`src/rtl/bus_codes_pkg.sv`:
```
// Shared bus code space for the transfer decoder and the bus-mux encoder.
// Both sides import this package so their code values cannot drift apart.
package bus_codes_pkg;

  localparam int CODE_W  = 5;
  localparam int EN_W    = 32;
  localparam int NUM_SRC = 24;

  localparam logic [CODE_W-1:0] CODE_R0     = 5'd0;
  localparam logic [CODE_W-1:0] CODE_R1     = 5'd1;
  localparam logic [CODE_W-1:0] CODE_R2     = 5'd2;
  localparam logic [CODE_W-1:0] CODE_R3     = 5'd3;
  localparam logic [CODE_W-1:0] CODE_R4     = 5'd4;
  localparam logic [CODE_W-1:0] CODE_R5     = 5'd5;
  localparam logic [CODE_W-1:0] CODE_R6     = 5'd6;
  localparam logic [CODE_W-1:0] CODE_R7     = 5'd7;
  localparam logic [CODE_W-1:0] CODE_R8     = 5'd8;
  localparam logic [CODE_W-1:0] CODE_R9     = 5'd9;
  localparam logic [CODE_W-1:0] CODE_R10    = 5'd10;
  localparam logic [CODE_W-1:0] CODE_R11    = 5'd11;
  localparam logic [CODE_W-1:0] CODE_R12    = 5'd12;
  localparam logic [CODE_W-1:0] CODE_R13    = 5'd13;
  localparam logic [CODE_W-1:0] CODE_R14    = 5'd14;
  localparam logic [CODE_W-1:0] CODE_R15    = 5'd15;
  localparam logic [CODE_W-1:0] CODE_HI     = 5'd16;
  localparam logic [CODE_W-1:0] CODE_LO     = 5'd17;
  localparam logic [CODE_W-1:0] CODE_ZHIGH  = 5'd18;
  localparam logic [CODE_W-1:0] CODE_ZLOW   = 5'd19;
  localparam logic [CODE_W-1:0] CODE_PC     = 5'd20;
  localparam logic [CODE_W-1:0] CODE_MDR    = 5'd21;
  localparam logic [CODE_W-1:0] CODE_INPORT = 5'd22;
  localparam logic [CODE_W-1:0] CODE_C      = 5'd23;

  typedef enum logic [1:0] {
    IDLE    = 2'd0,
    DRIVE   = 2'd1,
    CAPTURE = 2'd2
  } xfer_state_t;

endpackage

```
`src/rtl/onehot_decoder.sv`:
```
// Bus code to one-hot enable decoder. Codes outside the populated range
// decode to all-zero so unused enable bits can never assert.
module onehot_decoder
  import bus_codes_pkg::*;
#(
  parameter int CODE_W_P  = CODE_W,
  parameter int EN_W_P    = EN_W,
  parameter int NUM_SRC_P = NUM_SRC
) (
  input  logic [CODE_W_P-1:0] code,
  output logic [EN_W_P-1:0]   onehot,
  output logic                in_range
);

  always_comb begin
    in_range = (int'(code) < NUM_SRC_P);
    onehot   = '0;
    if (in_range) onehot[code] = 1'b1;
  end

endmodule

```
`src/rtl/bus_xfer_decoder.sv`:
```
// Two-phase shared-bus transfer sequencer: accepts (src, dst) codes and drives
// the source out-enable, then adds the destination in-enable for one cycle.
//
// state   | meaning
// IDLE    | ready for a request; enables off
// DRIVE   | source out-enable on, destination off
// CAPTURE | source held, destination in-enable on; done follows
module bus_xfer_decoder
  import bus_codes_pkg::*;
#(
  parameter int NUM_SRC_P = NUM_SRC,
  parameter int CODE_W_P  = CODE_W,
  parameter int EN_W_P    = EN_W
) (
  input  logic                clk,
  input  logic                clr_n,
  input  logic                req_valid,
  output logic                req_ready,
  input  logic [CODE_W_P-1:0] req_src,
  input  logic [CODE_W_P-1:0] req_dst,
  output logic [EN_W_P-1:0]   src_out,
  output logic [EN_W_P-1:0]   dst_in,
  output logic                busy,
  output logic                done,
  output logic                err,
  output logic [15:0]         xfer_count
);

  xfer_state_t       state_q, state_d;
  logic [EN_W_P-1:0] src_dec, dst_dec;
  logic              src_ok, dst_ok;
  logic [EN_W_P-1:0] dst_vec_q, dst_vec_d;
  logic [EN_W_P-1:0] src_out_d, dst_in_d;
  logic              busy_d, ready_d, done_d, err_d;
  logic [15:0]       count_d;

  onehot_decoder #(.CODE_W_P(CODE_W_P), .EN_W_P(EN_W_P), .NUM_SRC_P(NUM_SRC_P)) u_src_dec (
    .code     (req_src),
    .onehot   (src_dec),
    .in_range (src_ok)
  );

  onehot_decoder #(.CODE_W_P(CODE_W_P), .EN_W_P(EN_W_P), .NUM_SRC_P(NUM_SRC_P)) u_dst_dec (
    .code     (req_dst),
    .onehot   (dst_dec),
    .in_range (dst_ok)
  );

  always_comb begin
    state_d   = state_q;
    dst_vec_d = dst_vec_q;
    src_out_d = src_out;
    dst_in_d  = dst_in;
    busy_d    = busy;
    ready_d   = req_ready;
    done_d    = 1'b0;
    err_d     = 1'b0;
    count_d   = xfer_count;
    unique case (state_q)
      IDLE: begin
        if (req_valid && req_ready) begin
          if (src_ok && dst_ok) begin
            state_d   = DRIVE;
            src_out_d = src_dec;
            dst_in_d  = '0;
            dst_vec_d = dst_dec;
            busy_d    = 1'b1;
            ready_d   = 1'b0;
          end else begin
            err_d = 1'b1;
          end
        end
      end
      DRIVE: begin
        state_d  = CAPTURE;
        dst_in_d = dst_vec_q;
      end
      CAPTURE: begin
        state_d   = IDLE;
        src_out_d = '0;
        dst_in_d  = '0;
        busy_d    = 1'b0;
        ready_d   = 1'b1;
        done_d    = 1'b1;
        count_d   = xfer_count + 16'd1;
      end
      default: begin
        state_d   = IDLE;
        src_out_d = '0;
        dst_in_d  = '0;
        busy_d    = 1'b0;
        ready_d   = 1'b1;
      end
    endcase
  end

  // Every output is a flop: the enables drive large bus-mux fan-out directly.
  always_ff @(posedge clk) begin
    if (!clr_n) begin
      state_q    <= IDLE;
      dst_vec_q  <= '0;
      src_out    <= '0;
      dst_in     <= '0;
      busy       <= 1'b0;
      req_ready  <= 1'b1;
      done       <= 1'b0;
      err        <= 1'b0;
      xfer_count <= 16'd0;
    end else begin
      state_q    <= state_d;
      dst_vec_q  <= dst_vec_d;
      src_out    <= src_out_d;
      dst_in     <= dst_in_d;
      busy       <= busy_d;
      req_ready  <= ready_d;
      done       <= done_d;
      err        <= err_d;
      xfer_count <= count_d;
    end
  end

endmodule

```
`config.mk`:
```
export PLATFORM = ihp-sg13g2
export DESIGN_NAME = bus_xfer_decoder
export DESIGN_NICKNAME = d
export VERILOG_FILES = /design/src/rtl/bus_codes_pkg.sv /design/src/rtl/onehot_decoder.sv /design/src/rtl/bus_xfer_decoder.sv
export SDC_FILE = /design/constraint.sdc
export NUM_CORES = 1
export LEC_CHECK = 0
export BUFFER_PORTS_ARGS = -buffer_cell sg13g2_buf_2
export CAP_MARGIN = 30
export CORE_ASPECT_RATIO = 1.25
export CORE_MARGIN = 25
export CORE_UTILIZATION = 56
export DETAILED_ROUTE_END_ITERATION = 7
export PLACE_DENSITY = 0.8
export SLEW_MARGIN = 15
export SYNTH_ARGS = -nofsm -noshare
export SYNTH_HDL_FRONTEND = slang
export SYNTH_HIERARCHICAL = 1
export SYNTH_SLANG_ARGS = --single-unit
```
`constraint.sdc`:
```
create_clock -name clk -period 1.1 [get_ports clk]
set_input_delay 0.11 -clock clk [delete_from_list [all_inputs] [get_ports clk]]
set_output_delay 0.11 -clock clk [all_outputs]
set_load 0.05 [all_outputs]
```
==> summary.txt, run 1 <==
Die
  • Placeable Area: 17550 um^2
  • DIE AREA: 33930 um^2
  • Die width: 169.8 um
  • Io pins: 97
  • Die Ht: 199.8 um
  • # rows: 39
  • Inserted tap cell count: 0
  • Initial Util: 57.29%

Synthesis
  • Ys flop type: dfrbpq_1
  • Synth Cell Area: 10050 um^2
  • Library cells used by synthesis: 33
  • Xor/xnor share of the synthesized area: 0.8663%
  • Yosys top cell by area: dfrbpq_1
  • FF+latch count, synth: 118
  • Largest family of logic cells by synthesized area: simple AND/OR/NAND/NOR gates
  • Compound-Gate Fraction of Synth Area: 11.50%
  • Post-Synthesis Cells: 586
  • Avg Synthesized Cell Area: 17.16 um^2
  • Post-synth top area share: 57.50%
  • Simple-Gate Fraction of Synth Area: 21.95%
  • Top cells by area, synth: dfrbpq_1, nand2_1, a21o_1, a21oi_1, and2_1
  • Post-synthesis sequential area ratio: 57.50%
  • Mux cell area share after synthesis: 0.3609%
  • Synth Warn #: 5

Flow run
  • Max cap viols: 0

STA
  • Final min period: 1087 ps
  • Setup TNS: 0 ps
  • Period Utilization, post-route: 98.84%
  • Final hold vios: 0
  • Fmax: 0.9197 GHz
  • Worst slew pin tran: 342.2 ps
  • Max_slew headroom: 86.35%
  • Final setup viols: 0
  • RSZ-0062 raised after global routing: true
  • Max Slew Vio Count: 0
  • Clock Skews: 9.443 ps
  • Worst hold slack: 42.09 ps
  • Pins over their fanout limit: 1

Drt
  • Wire length on Metal2: 11.72 mm
  • DRC Markers: 0
  • Drt wl/cell: 22.63 um
  • Antenna Nets Post-Route: 0
  • 1st-iter DRT viols: 284
  • WL final: 20.21 mm
  • Top layer in use: Metal5
  • Via density: 5.326
  • DR WL Metal3: 7.829 mm
  • Vias: 4756
  • DRT Pass-1 Iters: 4
  • Metal4 WL: 627 um

Placed design
  • Post-DP HPWL: 14.36 mm
  • Port bufs: 96
  • GPL Wtd Cong: 0.5402

Clocking
  • Sink Count: 118
  • Root Buffer: buf_8
  • Inserted Clock Buffers: 49
  • Clock slew at reported path FFs: 20 ps
  • Clock Path Buffers: 3
  • H-tree Lvls: 5
  • CTS tree: done
  • Clock Latency Late Sink: 360 ps

Hold path
  • Worst Hold Class: in2reg

GRT
  • Pin count of the biggest net entering global routing: 17
  • Vias in the first global route: 4705
  • Initial antenna violation count: 0
  • First-pass GRT wire length: 30.94 mm
  • Grt ovf: 0
  • Gr usage total: 7.941%

Power and ir drop
  • Power density over cell area: 895.5 nW/um^2
  • Leakage: 338.7 nW
  • Worst VDD drop: 21.13 mV

Setup path
  • Crit path DAT: 1290 ps
  • Setup crit end kind: register
  • CP Max Fanout: 8
  • Worst endpoint required time: 1310 ps
  • Critical Path Start Type: input pin
  • Crit path kind: in2reg

Outcome
  • Violated checks: max-fanout violations
  • Status: complete, but fails checks

Layout
  • Antenna cells: 0
  • Layout area overhead: 39.40%
  • FILL cells: 683
  • Share of cells above drive strength 1: 24.64%
  • Nets: 896
-- state kept, by name, summed over array words and instances, names as in the netlist --
signal,flops
xfer_count,16
done,1
src_out,32
req_ready,1
dst_vec_q,32
err,1
dst_in,32
busy,1
state_q,2
-- cells by family after synthesis --
group           Yosys count
compound gates          114
xor+xnor                  6
buf+inv                  92
flops                   118
mux                       2
other cells               3
simple gates            251
-- path summary, 6_finish.rpt --
| path | start | endpoint | slack, ps | cells past startpoint |
|---|---|---|---|---|
| setup / recovery | req_valid | src_out[15]$_SDFFE_PN0P_ | 10 | 8 |
| hold / removal | req_src[2] | src_out[18]$_SDFFE_PN0P_ | 40 | 4 |
| setup reg to reg | req_ready$_SDFFE_PN1P_ | dst_vec_q[15]$_SDFFE_PN0P_ | 30 | 6 |
| hold reg to reg | src_out[10]$_SDFFE_PN0P_ | src_out[10]$_SDFFE_PN0P_ | 280 | 2 |
-- placed cells by master (no fill, tap or decap), types with 3 or more instances in the layout --
master	netlist	routed
buf_16	0	20
a21o_1	32	32
nor4_1	6	6
a21oi_1	41	29
dfrbpq_1	118	111
buf_1	27	36
nand3_1	3	3
tielo	2	16
and4_1	5	5
tiehi	1	118
nand2_1	78	68
o21ai_1	40	40
nor3_2	1	3
nor3_1	18	16
nand4_1	6	6
inv_1	41	51
buf_8	7	48
nand3b_1	7	7
nand2b_1	40	40
xor2_1	4	4
buf_2	12	106
buf_4	5	5
nor2_1	36	36
nand2_2	0	10
dfrbpq_2	0	7
and2_1	40	39
a21oi_2	1	13
-- area by class of cell --
cell class	count	area, um^2	area share, %
clock inverter	10	54.43	0.3884
sequential	118	5793	41.34
tie	134	972.5	6.939
multi-input combinational	373	3603	25.71
inverter	41	223.2	1.592
timing repair buffer	166	1849	13.19
clock buffer	51	1519	10.84
-- power by group --
part	total, mW	switching [mW]	internal (mW)
logic	0.650	0.370	0.280
clock network	5.98	1.63	4.35
registers	5.92	0.0238	5.90
-- cells in the mapped netlist, types with 12 or more instances --
library cell	count
buf_2	12
and2_1	40
nor2_1	36
a21oi_1	41
inv_1	41
o21ai_1	40
a21o_1	32
dfrbpq_1	118
nor3_1	18
nand2b_1	40
buf_1	27
nand2_1	78
-- stage by stage --
stage / instances / instance area [um^2] / power (mW) / utilization (%) / worst slack, ps
after global routing: 893 / 14010 / 12.90 / 79.86 / -51.64
after detailed placement: 822 / 12040 / 6.503 / 68.60 / -75.91
after global placement: 820 / 12020 / 6.488 / 68.52 / -26.04
after floorplan: 717 / 11020 / 6.324 / - / 13.74
after CTS: 885 / 13650 / 12.51 / 77.79 / 9.238
final: 893 / 14010 / 12.55 / 79.86 / 12.74
-- worst max-delay path: stages --
cell and delay (ps):
dlygate4sd3_1 380, buf_2 100, and4_1 180, buf_2 100
nand2_1 50, buf_4 110, buf_4 100, o21ai_1 160
-- what timing repair did --
item / CTS / global route
pin swaps: 0 / 16
gates resized for setup: 1 / 44
setup endpoints to repair: 16 / 33
hold buffers: 2 / 0
setup buffers: 0 / 8
endpoints found under the hold margin: 3 / 0
-- routing by layer --
layer | up-vias | track usage [%]
Metal5 | - | 0
Metal4 | 4 | 0
Metal3 | 121 | 11.08
Metal2 | 2164 | 21.96
Metal1 | 2467 | -
No activity file was read; power rests on OpenSTA's default activity.
==> run 2: changes to the inputs <==
Settings changed: ABC_AREA set to 1, CAP_MARGIN 30 to not set, PLACE_DENSITY 0.8 to 0.81.
==> summary.txt, run 2 <==
Clocking
  • CTS tree: done
  • Sink Count: 118
  • H-tree Lvls: 5
  • Clock Path Buffers: 3
  • Root Buffer: buf_8
  • Clock Latency Late Sink: 360 ps
  • Clock slew at reported path FFs: 20 ps
  • Inserted Clock Buffers: 49

Setup path
  • Worst setup endpoint: xfer_count[14]$_SDFFE_PN0P_
  • Critical Path Start Type: register
  • Worst R2R Start: state_q[0]$_SDFFE_PN0P_
  • Crit path DAT: 1600 ps
  • Worst r2r dst: xfer_count[14]$_SDFFE_PN0P_
  • Worst reg2reg setup slack: -260 ps
  • Setup crit end kind: register
  • CP Max Fanout: 3
  • Worst endpoint required time: 1340 ps
  • Crit path kind: reg2reg
  • Crit path from: state_q[0]$_SDFFE_PN0P_
  • Cells on worst reg2reg path: 13

STA
  • Period Utilization, post-route: 123.8%
  • Fmax: 0.7345 GHz
  • Worst hold slack: 38.18 ps
  • Final hold vios: 0
  • Final min period: 1361 ps
  • Setup TNS: -1515 ps
  • Clock Skews: 3.960 ps
  • Worst slew pin tran: 187.3 ps
  • Max Slew Vio Count: 0
  • Max_slew headroom: 92.53%
  • Slack of the critical path: -261.4 ps
  • RSZ-0062 raised after global routing: true
  • Final setup viols: 12
  • Pins over their fanout limit: 1

Power and ir drop
  • Sw power: 2.149 mW
  • Cell-internal power: 10.54 mW
  • Sequential share of power: 47.8%
  • Switching fraction of total power: 16.93%
  • Power, Total: 12.69 mW
  • Leakage: 304.4 nW
  • Logic pwr share: 4.9%
  • Power density over cell area: 933.9 nW/um^2
  • Clock Power Share: 47.3%
  • Worst VDD drop: 19.16 mV

Synthesis
  • Post-Synthesis Cells: 625
  • Post-synth top area share: 59.73%
  • Post-synthesis sequential area ratio: 59.73%
  • Library cells used by synthesis: 23
  • Synth Warn #: 5
  • Count leader, synth: inv_1
  • Synth top cells by count: inv_1, dfrbpq_1, o21ai_1
  • Top cells by area, synth: dfrbpq_1, o21ai_1, inv_1, nand2_1, nor2_1
  • FF+latch count, synth: 118
  • Ys flop type: dfrbpq_1
  • Yosys top cell by area: dfrbpq_1
  • Synth Cell Area: 9678 um^2
  • Avg Synthesized Cell Area: 15.48 um^2

GRT
  • Grt ovf: 0
  • Initial antenna violation count: 0
  • First-pass GRT wire length: 30.92 mm
  • Gr usage total: 8.189%
  • Pin count of the biggest net entering global routing: 17
  • Vias in the first global route: 4749

Die
  • Die width: 167.6 um
  • Inserted tap cell count: 0
  • # rows: 38
  • DIE AREA: 33010 um^2
  • Placeable Area: 16820 um^2
  • Die Ht: 197.0 um
  • Io pins: 97
  • Initial Util: 57.53%

Layout
  • Most frequent cells in the layout: inv_1, tiehi, buf_2
  • Regs by FF count: dst_in (32), dst_vec_q (32), src_out (32)
  • Share of cells above drive strength 1: 22.93%
  • Finished Cell Area: 13590 um^2
  • Antenna cells: 0
  • Final core utilization: 80.79%
  • Layout area overhead: 40.44%
  • Commonest non-fill, non-tap cell in the layout: inv_1
  • Nets: 960
  • Non-Filler Instances: 955
  • FILL cells: 680

Placed design
  • Post-DP HPWL: 14.61 mm
  • Place WS: -243.3 ps
  • Port bufs: 96
  • GPL Wtd Cong: 0.5273
  • Post-DP Area: 11860 um^2
  • Placed instance count: 882

Drt
  • Via density: 4.953
  • WL final: 19.54 mm
  • 1st-iter DRT viols: 320
  • Antenna Nets Post-Route: 0
  • Drt wl/cell: 20.46 um
  • DRC Markers: 0
  • Vias: 4730
  • DRT Pass-1 Iters: 4

Flow run
  • Max cap viols: 0

Hold path
  • Worst Hold Class: in2reg

Outcome
  • Status: complete, but fails checks
  • Violated checks: max-fanout violations, negative setup slack
==> run 2: cell count changes after synthesis, sizes merged, moves of 7 or more <==
cell	before	now
buf	51	41
a21o	32	0
inv	41	132
nand2b	41	1
and2	40	0
nor2b	1	20
a21oi	42	35
nand3	3	10
nand2	78	85
nor2	37	62
o21ai	40	97
nor4	8	1
==> run 2: cell families (layout without fill, tap and decap cells) <==
group	Yosys count	after routing	synth area share, %
buffers and inverters	173	372	10.89
other	3	134	0.2250
flip-flops	118	118	59.73
AND/OR/NAND/NOR	199	199	16.78
AO/OA/AOI/OAI	132	132	12.37
==> run 2: area by class of cell <==
class / instances / area [um^2] / share of cell area, %
Clock buffer: 49 / 1504 / 11.07
Clock inverter: 10 / 54.43 / 0.4005
Inverter: 132 / 760.2 / 5.593
Multi-Input combinational cell: 331 / 2865 / 21.08
Sequential cell: 118 / 5788 / 42.58
Tie cell: 134 / 972.5 / 7.155
Timing Repair Buffer: 181 / 1647 / 12.12
==> run 2: per-layer routing <==
layer / routed length, um / track usage (%) / vias to the layer above / share of wire, %
Metal5: 0 / 0 / - / 0
Metal4: 690 / 0.2034 / 0 / 3.5
Metal3: 7163 / 10.79 / 122 / 37
Metal2: 11690 / 23.25 / 2066 / 60
Metal1: - / - / 2542 / -
==> run 2: how the worst min path moves through the flow <==
| stage | startpoint | end | slack [ps] | cells after the start |
|---|---|---|---|---|
| floorplan | req_valid | err$_SDFF_PN0_ | 220 | 2 |
| global placement | dst_vec_q[19]$_SDFFE_PN0P_ | dst_in[19]$_SDFFE_PN0P_ | 270 | 2 |
| detailed placement | dst_vec_q[15]$_SDFFE_PN0P_ | dst_in[15]$_SDFFE_PN0P_ | 280 | 2 |
| CTS | clr_n | dst_vec_q[6]$_SDFFE_PN0P_ | 30 | 4 |
| global route | clr_n | dst_vec_q[5]$_SDFFE_PN0P_ | 40 | 4 |
| finish | clr_n | dst_vec_q[6]$_SDFFE_PN0P_ | 40 | 4 |
==> run 2: timing repair <==
item,in CTS,in global routing
hold buffers,1,0
endpoints found under the setup margin,31,94
hold endpoints to repair,1,0
setup buffers,7,8
pin swaps,7,6
resized for setup,5,14
==> run 2: critical path, cell delays in order (launching register included) <==
cell and delay (ps):
dfrbpq_2 200, inv_8 30, nand2_2 50, nor2_2 60, nand4_1 150, nor3_2 130, nand4_1 100, buf_2 110
buf_2 80, nor2_2 60, nand2_2 70, nor2_2 70, o21ai_1 70, nor2b_1 60
==> run 2: power by group through the flow <==
| stage | registers (mW) | clock network [mW] | logic [mW] |
|---|---|---|---|
| floorplan | 6.18 | 0 | 0.305 |
| global route | 6.07 | 6.28 | 0.694 |
| global placement | 6.10 | 0 | 0.567 |
| detailed placement | 6.11 | 0 | 0.587 |
| CTS | 6.07 | 6.06 | 0.598 |
| finish | 6.07 | 6.00 | 0.623 |
